## config.mk

```make
export PLATFORM = asap7
export DESIGN_NAME = prog_loader
export DESIGN_NICKNAME = d
export VERILOG_FILES = /design/src/rtl/prog_loader.sv
export SDC_FILE = /design/constraint.sdc
export NUM_CORES = 1
export LEC_CHECK = 0
export BUFFER_PORTS_ARGS = -buffer_cell BUFx2_ASAP7_75t_R
export CAP_MARGIN = 20
export CORE_MARGIN = 1
export CORE_UTILIZATION = 30
export CORNER = WC
export CTS_CLUSTER_DIAMETER = 25
export DETAILED_ROUTE_END_ITERATION = 10
export GPL_TIMING_DRIVEN = 0
export HOLD_SLACK_MARGIN = 6.0
export PLACE_DENSITY_LB_ADDON = 0.25
export REMOVE_ABC_BUFFERS = 1
export SYNTH_ARGS = -nofsm -noshare
export SYNTH_HDL_FRONTEND = slang
export SYNTH_SLANG_ARGS = --single-unit
```

## constraint.sdc

```tcl
# times in ps, capacitances in fF
create_clock -name clk -period 823 [get_ports clk]
set_input_delay 164.6 -clock clk [delete_from_list [all_inputs] [get_ports clk]]
set_output_delay 164.6 -clock clk [all_outputs]
set_load 10 [all_outputs]
```

## src/rtl/prog_loader.sv

```systemverilog
// Program loader and run controller: streams an image into memory, reads it back
// and checks it, fires the fetcher trigger, then hands the bus to the core.
module prog_loader #(
    parameter int DATA_WIDTH = 8,
    parameter int ADDR_WIDTH = 16,
    parameter int MEM_DEPTH  = 32,
    parameter int LOAD_BASE  = 16,
    parameter int RUN_CYCLES = 30,
    parameter int VERIFY     = 1
) (
    input  logic                  clk,
    input  logic                  reset,
    input  logic                  start,
    input  logic [ADDR_WIDTH-1:0] len,
    input  logic                  halt,
    input  logic                  src_valid,
    input  logic [DATA_WIDTH-1:0] src_data,
    output logic                  src_ready,
    output logic                  mem_we,
    output logic [ADDR_WIDTH-1:0] mem_addr,
    output logic [DATA_WIDTH-1:0] mem_din,
    input  logic [DATA_WIDTH-1:0] mem_dout,
    output logic                  manual_mem,
    output logic                  trigger_program,
    output logic                  busy,
    output logic                  done,
    output logic [1:0]            err_code
);

    typedef enum logic [3:0] {
        S_IDLE, S_LOAD, S_DRAIN, S_VERIFY, S_CHECK, S_TRIGGER, S_RUN, S_DONE, S_ERROR
    } state_t;

    localparam logic [ADDR_WIDTH:0]   MAX_LEN  = (ADDR_WIDTH+1)'(MEM_DEPTH - LOAD_BASE);
    localparam logic [ADDR_WIDTH-1:0] BASE     = ADDR_WIDTH'(LOAD_BASE);
    localparam logic [ADDR_WIDTH-1:0] ONE      = ADDR_WIDTH'(1);
    localparam logic [31:0]           RUN_LAST = (RUN_CYCLES == 0) ? 32'd0 : 32'(RUN_CYCLES - 1);

    // Checksums wrap modulo 2^DATA_WIDTH.
    function automatic logic [DATA_WIDTH-1:0] csum_add(input logic [DATA_WIDTH-1:0] acc,
                                                       input logic [DATA_WIDTH-1:0] b);
        return acc + b;
    endfunction

    state_t                  state, next_state;
    logic [ADDR_WIDTH-1:0]   len_q, wr_idx, rd_idx;
    logic [DATA_WIDTH-1:0]   wr_sum, rd_sum, rd_sum_fin;
    logic                    rd_vld_p1;
    logic [31:0]             run_cnt;
    logic                    start_ok, len_ovf, hs, sum_ok, run_expire;
    logic                    busy_d, done_d, manual_d, trig_d;

    assign src_ready  = (state == S_LOAD);
    assign hs         = src_ready && src_valid;
    assign start_ok   = start && (state inside {S_IDLE, S_DONE, S_ERROR});
    assign len_ovf    = {1'b0, len} > MAX_LEN;
    assign rd_sum_fin = rd_vld_p1 ? csum_add(rd_sum, mem_dout) : rd_sum;
    assign sum_ok     = (rd_sum_fin == wr_sum);
    assign run_expire = (RUN_CYCLES != 0) && (run_cnt == RUN_LAST);

    always_ff @(posedge clk) begin
        if (reset) state <= S_IDLE;
        else       state <= next_state;
    end

    always_comb begin
        next_state = state;
        case (state)
            S_IDLE, S_DONE, S_ERROR: begin
                if (start) begin
                    if (len_ovf)         next_state = S_ERROR;
                    else if (len == '0)  next_state = S_TRIGGER;
                    else                 next_state = S_LOAD;
                end
            end
            S_LOAD:    if (hs && wr_idx == len_q - ONE) next_state = S_DRAIN;
            S_DRAIN:   next_state = (VERIFY != 0) ? S_VERIFY : S_TRIGGER;
            S_VERIFY:  if (rd_idx == len_q) next_state = S_CHECK;
            S_CHECK:   next_state = sum_ok ? S_TRIGGER : S_ERROR;
            S_TRIGGER: next_state = S_RUN;
            S_RUN:     if (halt || run_expire) next_state = S_DONE;
            default:   next_state = S_IDLE;
        endcase
    end

    // Status outputs are decoded from the upcoming state so the registered copy tracks state.
    always_comb begin
        busy_d   = !(next_state inside {S_IDLE, S_DONE, S_ERROR});
        done_d   = (next_state == S_DONE);
        manual_d = !(next_state inside {S_IDLE, S_RUN});
        trig_d   = (next_state == S_TRIGGER);
    end

    always_ff @(posedge clk) begin
        if (reset) begin
            busy            <= 1'b0;
            done            <= 1'b0;
            manual_mem      <= 1'b0;
            trigger_program <= 1'b0;
            mem_we          <= 1'b0;
            mem_addr        <= '0;
            mem_din         <= '0;
            err_code        <= 2'd0;
            rd_vld_p1       <= 1'b0;
            wr_idx          <= '0;
            rd_idx          <= '0;
            run_cnt         <= '0;
        end else begin
            busy            <= busy_d;
            done            <= done_d;
            manual_mem      <= manual_d;
            trigger_program <= trig_d;
            mem_we          <= hs;
            rd_vld_p1       <= (state == S_VERIFY);
            if (start_ok) begin
                err_code <= len_ovf ? 2'd1 : 2'd0;
                wr_idx   <= '0;
                rd_idx   <= '0;
            end else if (state == S_CHECK && !sum_ok) begin
                err_code <= 2'd2;
            end
            // p0 -> p1: accepted byte becomes the registered write one cycle later
            if (hs) begin
                mem_addr <= BASE + wr_idx;
                mem_din  <= src_data;
                wr_idx   <= wr_idx + ONE;
            end else if (next_state == S_VERIFY) begin
                mem_addr <= BASE + rd_idx;
                rd_idx   <= rd_idx + ONE;
            end
            if (state == S_TRIGGER)  run_cnt <= '0;
            else if (state == S_RUN) run_cnt <= run_cnt + 32'd1;
        end
    end

    // p1: read data returns one cycle after its address and is folded into the read sum
    always_ff @(posedge clk) begin
        if (start_ok) begin
            len_q  <= len;
            wr_sum <= '0;
            rd_sum <= '0;
        end else begin
            if (hs)        wr_sum <= csum_add(wr_sum, src_data);
            if (rd_vld_p1) rd_sum <= rd_sum_fin;
        end
    end

endmodule
```

## asap7_excerpts/config.mk

```make
# Excerpt of asap7/config.mk
# A value set with ?= is a default, which the design's own settings replace.
export DONT_USE_CELLS          = *x1p*_ASAP7* *xp*_ASAP7*
export DONT_USE_CELLS          += SDF* ICG*
export MIN_ROUTING_LAYER       ?= M2
export MIN_CLK_ROUTING_LAYER   ?= M4
export MAX_ROUTING_LAYER       ?= M7
```

## asap7_excerpts/tech.lef

```lef
# Excerpt of asap7/lef/asap7_tech_1x_201209.lef
LAYER M2
  TYPE ROUTING ;
  DIRECTION HORIZONTAL ;
  WIDTH 0.018 ;
  PITCH 0.045 0.036 ;
END M2
LAYER M3
  TYPE ROUTING ;
  DIRECTION VERTICAL ;
  PITCH 0.036 ;
  WIDTH 0.018 ;
END M3
LAYER M4
  TYPE ROUTING ;
  DIRECTION HORIZONTAL ;
  PITCH 0.048 ;
  WIDTH 0.024 ;
END M4
LAYER M5
  TYPE ROUTING ;
  DIRECTION VERTICAL ;
  PITCH 0.048 ;
  WIDTH 0.024 ;
END M5
LAYER M6
  TYPE ROUTING ;
  DIRECTION HORIZONTAL ;
  PITCH 0.064 ;
  WIDTH 0.032 ;
END M6
LAYER M7
  TYPE ROUTING ;
  DIRECTION VERTICAL ;
  PITCH 0.064 ;
  WIDTH 0.032 ;
  TYPE ROUTING ;
  DIRECTION VERTICAL ;
END M7
# Excerpt of asap7/lef/asap7sc7p5t_28_R_1x_220121a.lef
SITE asap7sc7p5t
  CLASS CORE ;
  SIZE 0.054 BY 0.270 ;
END asap7sc7p5t
```

## asap7_excerpts/setRC.tcl

```tcl
# Excerpt of asap7/setRC.tcl
# kohm/um and fF/um, for estimates until the routed wires are extracted.
set_layer_rc -layer M2 -resistance 4.62311E-02 -capacitance 1.84542E-01
set_layer_rc -layer M3 -resistance 3.63251E-02 -capacitance 1.53955E-01
set_layer_rc -layer M4 -resistance 2.03083E-02 -capacitance 1.89434E-01
set_layer_rc -layer M5 -resistance 1.93005E-02 -capacitance 1.71593E-01
set_layer_rc -layer M6 -resistance 1.18619E-02 -capacitance 1.76146E-01
set_layer_rc -layer M7 -resistance 1.25311E-02 -capacitance 1.47030E-01
set_wire_rc -signal -resistance 3.23151E-02 -capacitance 1.73323E-01
set_wire_rc -clock -resistance 5.13971E-02 -capacitance 1.44549E-01
```

## asap7_excerpts/cells.lib

```liberty
/* Parts of the Liberty data used for synthesis and timing (excerpt, values as in the source). It
   holds, for a selection of cell families, the type with the most total area after synthesis of the
   first run. It also covers part of the worst setup path after layout of the first run. Some of
   that path's arcs have their delay table, in full. Of an arc's conditions, only those that set its
   delay on the path are kept. The other tables are samples, cut to their first index points. All
   files have the units and conditions of the first. Everything else is left out. */
/* asap7/lib/NLDM/asap7sc7p5t_AO_RVT_SS_nldm_211120.lib.gz */
library (asap7sc7p5t_AO_RVT_SS_nldm_211120) {
  delay_model : table_lookup;
  capacitive_load_unit (1,ff);
  leakage_power_unit : "1pW";
  time_unit : "1ps";
  voltage_unit : "1V";
  nom_temperature : 100;
  nom_voltage : 0.63;
  operating_conditions (PVT_0P63V_100C) {
    process : 1;
    temperature : 100;
    voltage : 0.63;
  }
  cell (AO21x1_ASAP7_75t_R) {
    area : 0.08748;
    leakage_power () {
      value : 1595.57;
    }
    pin (Y) {
      direction : output;
      function : "(A1 * A2) + (B)";
    }
    pin (A1) {
      direction : input;
      capacitance : 0.514506;
    }
    pin (A2) {
      direction : input;
      capacitance : 0.528252;
    }
    pin (B) {
      direction : input;
      capacitance : 0.529141;
    }
  }
}
/* asap7/lib/NLDM/asap7sc7p5t_INVBUF_RVT_SS_nldm_220122.lib.gz */
library (asap7sc7p5t_INVBUF_RVT_SS_nldm_211120) {
  cell (BUFx2_ASAP7_75t_R) {
    area : 0.0729;
    leakage_power () {
      value : 1885.9;
    }
    pin (Y) {
      direction : output;
      function : "A";
    }
    pin (A) {
      direction : input;
      capacitance : 0.5065;
    }
  }
}
/* asap7/lib/NLDM/asap7sc7p5t_SEQ_RVT_SS_nldm_220123.lib */
library (asap7sc7p5t_SEQ_RVT_SS_nldm_220123) {
  lu_table_template (delay_template_7x7) {
    variable_1 : input_net_transition;
    variable_2 : total_output_net_capacitance;
  }
  power_lut_template (passive_power_template_7x1) {
    variable_1 : input_transition_time;
  }
  cell (DFFHQNx1_ASAP7_75t_R) {
    area : 0.2916;
    leakage_power () {
      value : 3148.24;
    }
    pin (QN) {
      direction : output;
      function : "IQN";
      timing () {
        related_pin : "CLK";
        timing_sense : non_unate;
        timing_type : rising_edge;
        cell_rise (delay_template_7x7) {
          index_1 ("5, 10, 20, 40, 80, 160, 320");
          index_2 ("0.72, 1.44, 2.88, 5.76, 11.52, 23.04, 46.08");
          values ( \
            "68.8935, 76.5347, 89.0468, 110.158, 148.157, 222.098, 369.315", \
            "70.7005, 78.3365, 90.8545, 111.962, 149.964, 223.905, 371.122", \
            "74.3807, 82.0118, 94.5251, 115.641, 153.635, 227.579, 374.803", \
            "81.1795, 88.81, 101.323, 122.435, 160.434, 234.392, 381.591", \
            "91.51, 99.1698, 111.686, 132.8, 170.79, 244.732, 391.961", \
            "106.218, 113.873, 126.389, 147.51, 185.513, 259.439, 406.666", \
            "126.752, 134.408, 146.944, 168.06, 206.058, 280.033, 427.459" \
          );
        }
      }
    }
    pin (CLK) {
      direction : input;
      capacitance : 0.446638;
      internal_power () {
        when : "(!D * !QN)";
        fall_power (passive_power_template_7x1) {
          index_1 ("5, 10, 20");
          values ( \
            "0.451302, 0.449199, 0.445102" \
          );
        }
      }
    }
    pin (D) {
      direction : input;
      capacitance : 0.524726;
    }
    ff (IQN,IQNN) {
      clocked_on : "CLK";
      next_state : "!D";
    }
  }
}
/* asap7/lib/NLDM/asap7sc7p5t_SIMPLE_RVT_SS_nldm_211120.lib.gz */
library (asap7sc7p5t_SIMPLE_RVT_SS_nldm_211120) {
  lu_table_template (delay_template_7x7_x1) {
    variable_1 : input_net_transition;
    variable_2 : total_output_net_capacitance;
  }
  power_lut_template (power_template_7x7_x1) {
    variable_1 : input_transition_time;
    variable_2 : total_output_net_capacitance;
  }
  cell (NAND2x1_ASAP7_75t_R) {
    area : 0.08748;
    leakage_power () {
      value : 1019.9;
    }
    pin (Y) {
      direction : output;
      function : "(!A) + (!B)";
    }
    pin (A) {
      direction : input;
      capacitance : 0.924899;
    }
    pin (B) {
      direction : input;
      capacitance : 0.924444;
    }
  }
  cell (XOR2x2_ASAP7_75t_R) {
    area : 0.16038;
    leakage_power () {
      value : 3291.53;
    }
    pin (Y) {
      direction : output;
      function : "(A * !B) + (!A * B)";
      timing () {
        related_pin : "B";
        timing_sense : negative_unate;
        timing_type : combinational;
        when : "A";
        cell_rise (delay_template_7x7_x1) {
          index_1 ("5, 10, 20, 40, 80, 160, 320");
          index_2 ("1.44, 2.88, 5.76, 11.52, 23.04, 46.08, 92.16");
          values ( \
            "48.0497, 54.0224, 64.3337, 83.3886, 120.534, 194.388, 341.919", \
            "49.7618, 55.7399, 66.0487, 85.1053, 122.241, 196.098, 343.629", \
            "53.2917, 59.2748, 69.5745, 88.6406, 125.774, 199.636, 347.158", \
            "59.9333, 65.8999, 76.2168, 95.2754, 132.416, 206.286, 353.81", \
            "69.838, 75.7896, 86.1243, 105.15, 142.285, 216.159, 363.678", \
            "83.8464, 89.8655, 100.182, 119.226, 156.364, 230.307, 377.755", \
            "102.934, 108.948, 119.326, 138.453, 175.631, 249.431, 397.015" \
          );
        }
      }
      internal_power () {
        related_pin : "B";
        when : "!A";
        rise_power (power_template_7x7_x1) {
          index_1 ("5, 10");
          index_2 ("1.44, 2.88, 5.76");
          values ( \
            "0.156537, 0.161325, 0.166706", \
            "0.155576, 0.160171, 0.165596" \
          );
        }
      }
    }
    pin (A) {
      direction : input;
      capacitance : 0.847255;
    }
    pin (B) {
      direction : input;
      capacitance : 0.901156;
    }
  }
}
```

# --- The excerpt's cells in the synthesized netlist of the first run ---
synth_cell_usage:
  columns: ["lib_cell", "n", "total_area_um2"]
  rows:
  - ["DFFHQNx1", 132, 38.491]
  - ["XOR2x2", 46, 7.377]
  - ["BUFx2", 76, 5.540]
  - ["AO21x1", 62, 5.424]
  - ["NAND2x1", 61, 5.336]
  - ["other types (32)", 581, 56.250]
  - ["total", 958, 118.419]

# --- Slew, load and delay along the final worst setup path of the first run ---
# With extracted wires. A load is pins plus wire; the timer also models wire resistance, so a delay can differ from the table's value at that load.
layout_launch:
  kind: "flip-flop to flip-flop"
  launch_clk_at_ps: 125.0
layout_path_arcs:
  columns: ["lib_cell", "arc", "edges", "input_wire_delay_ps", "in_slew_ps", "output_load_fF", "arc_delay_ps"]
  rows:
  - ["DFFHQNx1", "CLK to QN", "rise to rise", 0.0, 22.1, 4.87, 109.4]
  - ["INVx1", "A to Y", "rise to fall", 1.0, 89.0, 1.72, 36.0]
  - ["OR4x1", "D to Y", "fall to fall", 0.0, 39.0, 5.25, 92.1]
  - ["OR5x1", "D to Y", "fall to fall", 1.5, 72.3, 2.58, 96.3]
  - ["OR5x1", "E to Y", "fall to fall", 0.2, 46.9, 2.34, 91.6]
  - ["OR5x1", "E to Y", "fall to fall", 0.3, 44.7, 2.83, 95.2]
  - ["OR4x2", "D to Y", "fall to fall", 0.3, 49.3, 7.42, 101.6]
  - ["OR4x1", "D to Y", "fall to fall", 0.9, 61.1, 0.98, 68.0]
  - ["XOR2x2", "B to Y", "fall to rise", 0.1, 25.6, 0.50, 51.3]
  - ["AND2x2", "B to Y", "rise to rise", 0.0, 13.6, 0.61, 27.5]
layout_capture:
  t_arrival_ps: 898.3
  t_required_ps: 925.7
  setup_slack_ps: 27.4

==> impl_results.md, run 1 <==
* Pre-antenna DRT Iters at 4
* Hold path cells at 2
* Final net count at 1025
* Post-DRT Antenna Nets at 0
* Worst Path Max Fanout at 10
* Fin Setup TNS at 0 ps
* Synth-to-Final Area Change at 9.68%
* Reg-to-reg critical path startpoint: state[3]
* Leak pwr at 1.73 uW
* Sw Pwr at 98.9 uW
* Async S/R FF share, synth at 0%
* Clock sink count at 132
* Share of layout cells above drive strength 1 at 34.8%
* Avg WL per Cell at 2.15 um
* Min Tclk post-route at 796 ps
* Core area at 391 sq um
* Clk slew on worst S/H paths at 23 ps
* #FFs+latches synth at 132
* Worst min-delay path class: in2reg
* Post-synthesis sequential area ratio at 32.5%
* Setup violations, final at 0
* Max Fclk at 1260 MHz
* Sequential share of power at 42.7%
* Initial Utilization at 30.3%
* All-layer global routing usage at 6.25%
* Synth warn at 1
* Number of global-route vias before repair at 7323
* Vias/cell at 7.03
* Row Count at 73
* Total CTS buffers at 17
* Power Internal at 282 uW
* IO Count at 69
* Total number of vias at 8017
* Largest net degree at the start of global routing at 33
* First-pass GRT wire length at 3830 um
* Reg2Reg Setup Slack at 27 ps
* Routability cong. at 0.568
* DR iter-0 viols at 169
* Clk pwr share at 42.7%
* Status: completed
* Most common cell after layout, fill and taps aside: DFFHQNx1
* Final Worst Setup Slack at 27.4 ps
* Die footprint at 478 sq um
* Worst Setup Start Kind: flop
* Synthesized area at 118 sq um
* Reg2reg end: run_cnt[31]
* Pwr dens at 2940 nW/um^2
* Final period utilization at 96.7%
* Top_reg_cell synth: DFFHQNx1
* Port bufs at 68
* Chip Height at 21.9 um
* Root buffer cell: BUFx4
* Sw frac at 25.9%
* RSZ-0062 raised after global routing: no
* Post-synthesis cell type count at 37
* Remaining Overflow, GRT at 0
* CP delay by family, top: simple AND/OR/NAND/NOR gates
* Hold path start: len[3]
* Critical Path AT at 898 ps
* Post-detail-place hpwl at 1840 um
* Worst slack, placed at 3.16 ps
* FF-to-FF path depth at 9
* Clock skew at 8.54 ps
* Synth top area cells: DFFHQNx1 33%, XOR2x2 6.2%, BUFx2 4.7%
* Post-synth top area cell: DFFHQNx1
* Overall Power at 382 uW
* Logic pwr share at 14.6%
* Drt total wl at 2450 um
* Placed cells at 1106
* Peak VDD IR at 1.32 mV
* Commonest non-fill, non-tap cells in the layout: 131 x DFFHQNx1, 99 x INVx1, 69 x BUFx2, 62 x AO21x1, 61 x NAND2x1
* Clock Latency Late Sink at 127 ps
* Min-Delay Endpoint: len_q[3]
* Req. time, crit path at 926 ps
* Post-CTS Setup Repair Bufs at 0
* DRC at 0
* Max_cap viols at 0
* Critical Path Most Common Cell: OR5x1
* Mean post-synth cell area at 0.124 sq um
* Crit. End Element: flop
* H-tree depth at 4
* Final Hold Fails at 0
* Slew @ Worst Pin at 247 ps
* Worst path cell trace: INVx1, OR4x1, OR5x1, OR5x1, OR5x1, OR4x2, OR4x1, XOR2x2, AND2x2
* CTS tree: done
* Ant. Diodes at 0
* Crit-path slowest cell: DFFHQNx1
* Worst path bufs/invs at 1
* Die W at 21.9 um
* Final Non-Filler Cells at 1140
* Yosys top cell area share at 32.5%
* Slew Limit Fails at 0
* Post-Synthesis Cells at 958
* Critical path type: reg2reg
* Slew Limit Headroom at 22.8%
* CP max stage delay at 109 ps
* CTS max path bufs at 2
## cells by family after synthesis
| logic type | count (synthesis) | synth area share (%) |
|---|---|---|
| and+or+nand+nor | 370 | 28.8 |
| AOI/OAI and AO/OA | 190 | 18.2 |
| buffers and inverters | 180 | 8.67 |
| DFF | 132 | 32.5 |
| xor gates and xnor gates | 77 | 10.4 |
| adders and majority gates | 9 | 1.43 |
## synthesized netlist by cell type, types with 31 or more instances
| library cell | number |
|---|---|
| XNOR2x2 | 31 |
| INVx1 | 100 |
| AND2x2 | 60 |
| AND3x1 | 46 |
| XOR2x2 | 46 |
| NAND2x1 | 61 |
| OR4x1 | 32 |
| OA211x2 | 38 |
| BUFx2 | 76 |
| AO21x1 | 62 |
| OR3x1 | 60 |
| NOR2x1 | 38 |
| DFFHQNx1 | 132 |
## sequential cells by signal, summed over array words and instances, names as in the netlist, 4 cells and up
name	cells
mem_addr	16
wr_sum	8
rd_sum	8
state	4
run_cnt	32
len_q	16
mem_din	8
wr_idx	16
rd_idx	16
## power by group through the flow
stage | Sequential [uW] | Combinational, uW | Clock, uW
after floorplan | 167 | 43.1 | 0
after global routing | 163 | 58.9 | 171
after CTS | 163 | 56.2 | 166
after global placement | 168 | 54.5 | 0
final | 163 | 56.0 | 163
after detailed placement | 168 | 56.0 | 0
## final cells by class
type	instances	area, sq um
Sequential cell	132	38.5
Tap cell	146	4.26
Inverter	102	4.51
Clock inverter	9	0.744
Timing Repair Buffer	82	7.44
Clock buffer	23	4.75
Fill cell	1902	261
Multi-Input combinational cell	646	69.7
## metrics by stage
stage | instance area [sq um] | hold WS, ps | util (%)
finish | 130 | 73.3 | 33.3
global route | 130 | 63.6 | 33.3
CTS | 129 | 67.6 | 33.1
detailed placement | 124 | 100 | 31.7
global placement | 122 | 101 | 31.2
floorplan | 113 | 94.7 | -
## routing by layer
layer  routed length [um]  vias up  global-route usage (%)
M7                      0        -                       0
M6                      0        0                       0
M5                     56        0                    1.59
M4                    146       61                    2.33
M3                   1130      265                    11.6
M2                   1130     4396                    15.1
M1                      -     3295                       -
## worst max-delay path by stage
stage,slack (ps),end,startpoint,cells past startpoint
after CTS,3,run_cnt[31],state[0],9
after floorplan,49,mem_addr[15],src_valid,8
after global routing,7,run_cnt[31],state[3],9
final,27,run_cnt[31],state[3],9
after global placement,-106,mem_addr[15],src_valid,9
after detailed placement,3,run_cnt[28],state[0],9
## what timing repair did
item | 4_1_cts | 5_1_grt
endpoints found under the setup margin | 0 | 4
hold buffers | 0 | 0
resized for setup | 0 | 2
Note: power is estimated with default switching activity, not from simulation.
==> run 2: changes to the inputs <==
CELL_PAD_IN_SITES_DETAIL_PLACEMENT = 0   (was default)
CELL_PAD_IN_SITES_GLOBAL_PLACEMENT = 1   (was default)
PLACE_DENSITY = 0.62   (was default)
PLACE_DENSITY_LB_ADDON = default   (was 0.25)
==> run 2 against run 1 <==
Combinational power about the same. Fmax decreased by 0.59%. Clock-buffer cell count increased by 2. Worst hold slack improved by 0.21 ps. Die area unchanged. Power increased by 3.7%. Final cell count about the same. Clock skew increased by 1.2 ps. Largest cell class unchanged. Largest power group is now clock.
==> impl_results.md, run 2 (synthesis gave the netlist of run 1 again) <==
* Status: completed
* Final Hold Fails at 0
* Clock skew at 9.73 ps
* Post-DRT Antenna Nets at 0
* Commonest non-fill, non-tap cells in the layout: 131 x DFFHQNx1, 99 x INVx1, 70 x BUFx2, 62 x AO21x1, 61 x NAND2x1
* RSZ-0062 raised after global routing: no
* Critical Path Most Common Cell: OR5x1
* GR Util M4 at 2.33%
* Worst Path Max Fanout at 10
* Initial Utilization at 30.3%
* Post-detail-place hpwl at 1840 um
* Crit. End Element: flop
* Synth-to-Final Area Change at 10.4%
* Core area at 391 sq um
* Peak VDD IR at 1.23 mV
* Row Count at 73
* IO Count at 69
* WHS at 73.5 ps
* Critical path type: reg2reg
* Max FFs per register at 32
* Total number of vias at 8076
* GR M3 Demand/Resource at 11.6%
* CTS tree: done
* Vias/cell at 7.08
* Share of layout cells above drive strength 1 at 34.9%
* DRC at 0
* Post-CTS Hold Buffers at 0
* Port bufs at 68
* Slew Limit Headroom at 22.9%
* PostCTS Resize Cnt at 1
* FF-to-FF path depth at 9
* Crit-path slowest cell: DFFHQNx2
* Drt total wl at 2470 um
* Total CTS buffers at 17
* Die footprint at 478 sq um
* Max_cap viols at 0
* Most common cell after layout, fill and taps aside: DFFHQNx1
* Largest Register: run_cnt
* Filler cells at 1882
* Max Fclk at 1250 MHz
* Ant. Diodes at 0
* Final period utilization at 97.2%
* Setup violations, final at 0
* Pwr dens at 3030 nW/um^2
* CP max stage delay at 113 ps
* Clock Latency Late Sink at 128 ps
* Post-CTS Setup Repair Bufs at 0
* First-pass GRT wire length at 3840 um
* Routability cong. at 0.562
* Number of global-route vias before repair at 7350
* Worst path cell trace: INVx2, OR4x1, OR5x1, OR5x1, OR5x1, OR4x2, OR4x1, XOR2x2, AND2x2
* M2 Track Usage GR at 15.0%
* Avg WL per Cell at 2.16 um
* Remaining Overflow, GRT at 0
* Final net count at 1026
* Min Tclk post-route at 800 ps
* Worst Setup Start Kind: flop
* Clk slew on worst S/H paths at 22 ps
* All-layer global routing usage at 6.27%
* Die W at 21.9 um
* Placed cells at 1107
* Hold path cells at 2
* Clock sink count at 132
* CTS max path bufs at 2
* Pre-antenna DRT Iters at 4
* Critical Path AT at 903 ps
* Slew @ Worst Pin at 247 ps
* Root buffer cell: BUFx4
* Worst min-delay path class: in2reg
* Largest net degree at the start of global routing at 33
* Slew Limit Fails at 0
* H-tree depth at 4
* DR iter-0 viols at 175
* Leak pwr at 1.75 uW
* Final Non-Filler Cells at 1141
* Fin Setup TNS at 0 ps
* Req. time, crit path at 926 ps
* Chip Height at 21.9 um
* Busiest layer in global routing: M2
run 2: changes by cell type in the layout (fill, tap and decap cells not counted), sizes merged:
cell,change
INV,-2
BUF,+3
run 2: worst paths after layout:
| check | slack [ps] | endpoint | from |
|---|---|---|---|
| worst min-delay path | 73 | len_q[8] | len[8] |
| worst min register to register | 99 | mem_addr[13] | mem_addr[13] |
| worst max register to register | 23 | run_cnt[31] | state[0] |
| worst max-delay path | 23 | run_cnt[31] | state[0] |
run 2: layer usage:
layer	share of wire [%]	wire length, um
M2	46	1130
M3	46	1130
M4	5.6	138
M5	2.6	63
M6	0	0
M7	0	0
run 2: layout make-up:
class / instances / area, sq um / area share [%]
multi-input combinational: 646 / 69.7 / 53.3
timing repair buffer: 83 / 7.70 / 5.89
clock buffer: 25 / 5.44 / 4.16
tap: 146 / 4.26 / 3.26
sequential: 132 / 38.5 / 29.5
inverter: 102 / 4.51 / 3.45
clock inverter: 7 / 0.598 / 0.457
run 2: through the flow:
stage                     instance area [sq um]  util (%)  total power [uW]  worst slack, ps
final                                       131      33.5               396             22.7
after global routing                        131      33.5               408             4.01
after CTS                                   130      33.3               399             16.8
after detailed placement                    124      31.8               224            -6.42
after global placement                      122      31.2               223             -106
after floorplan                             113         -               210             49.0
run 2: worst max-delay path: cells and delay by family (launching register included):
kind | cells | cell delay (ps)
and+or+nand+nor | 7 | 571
buffers and inverters | 1 | 40
xor gates and xnor gates | 1 | 51
DFF | 1 | 113
run 2: power by group:
| part | leakage [uW] | total, uW | internal [uW] | switching [uW] |
|---|---|---|---|---|
| clock network | 0.123 | 177 | 113 | 64.1 |
| logic | 1.28 | 56.3 | 27.0 | 27.9 |
| registers | 0.343 | 163 | 156 | 6.44 |
| total | 1.75 | 396 | 296 | 98.5 |
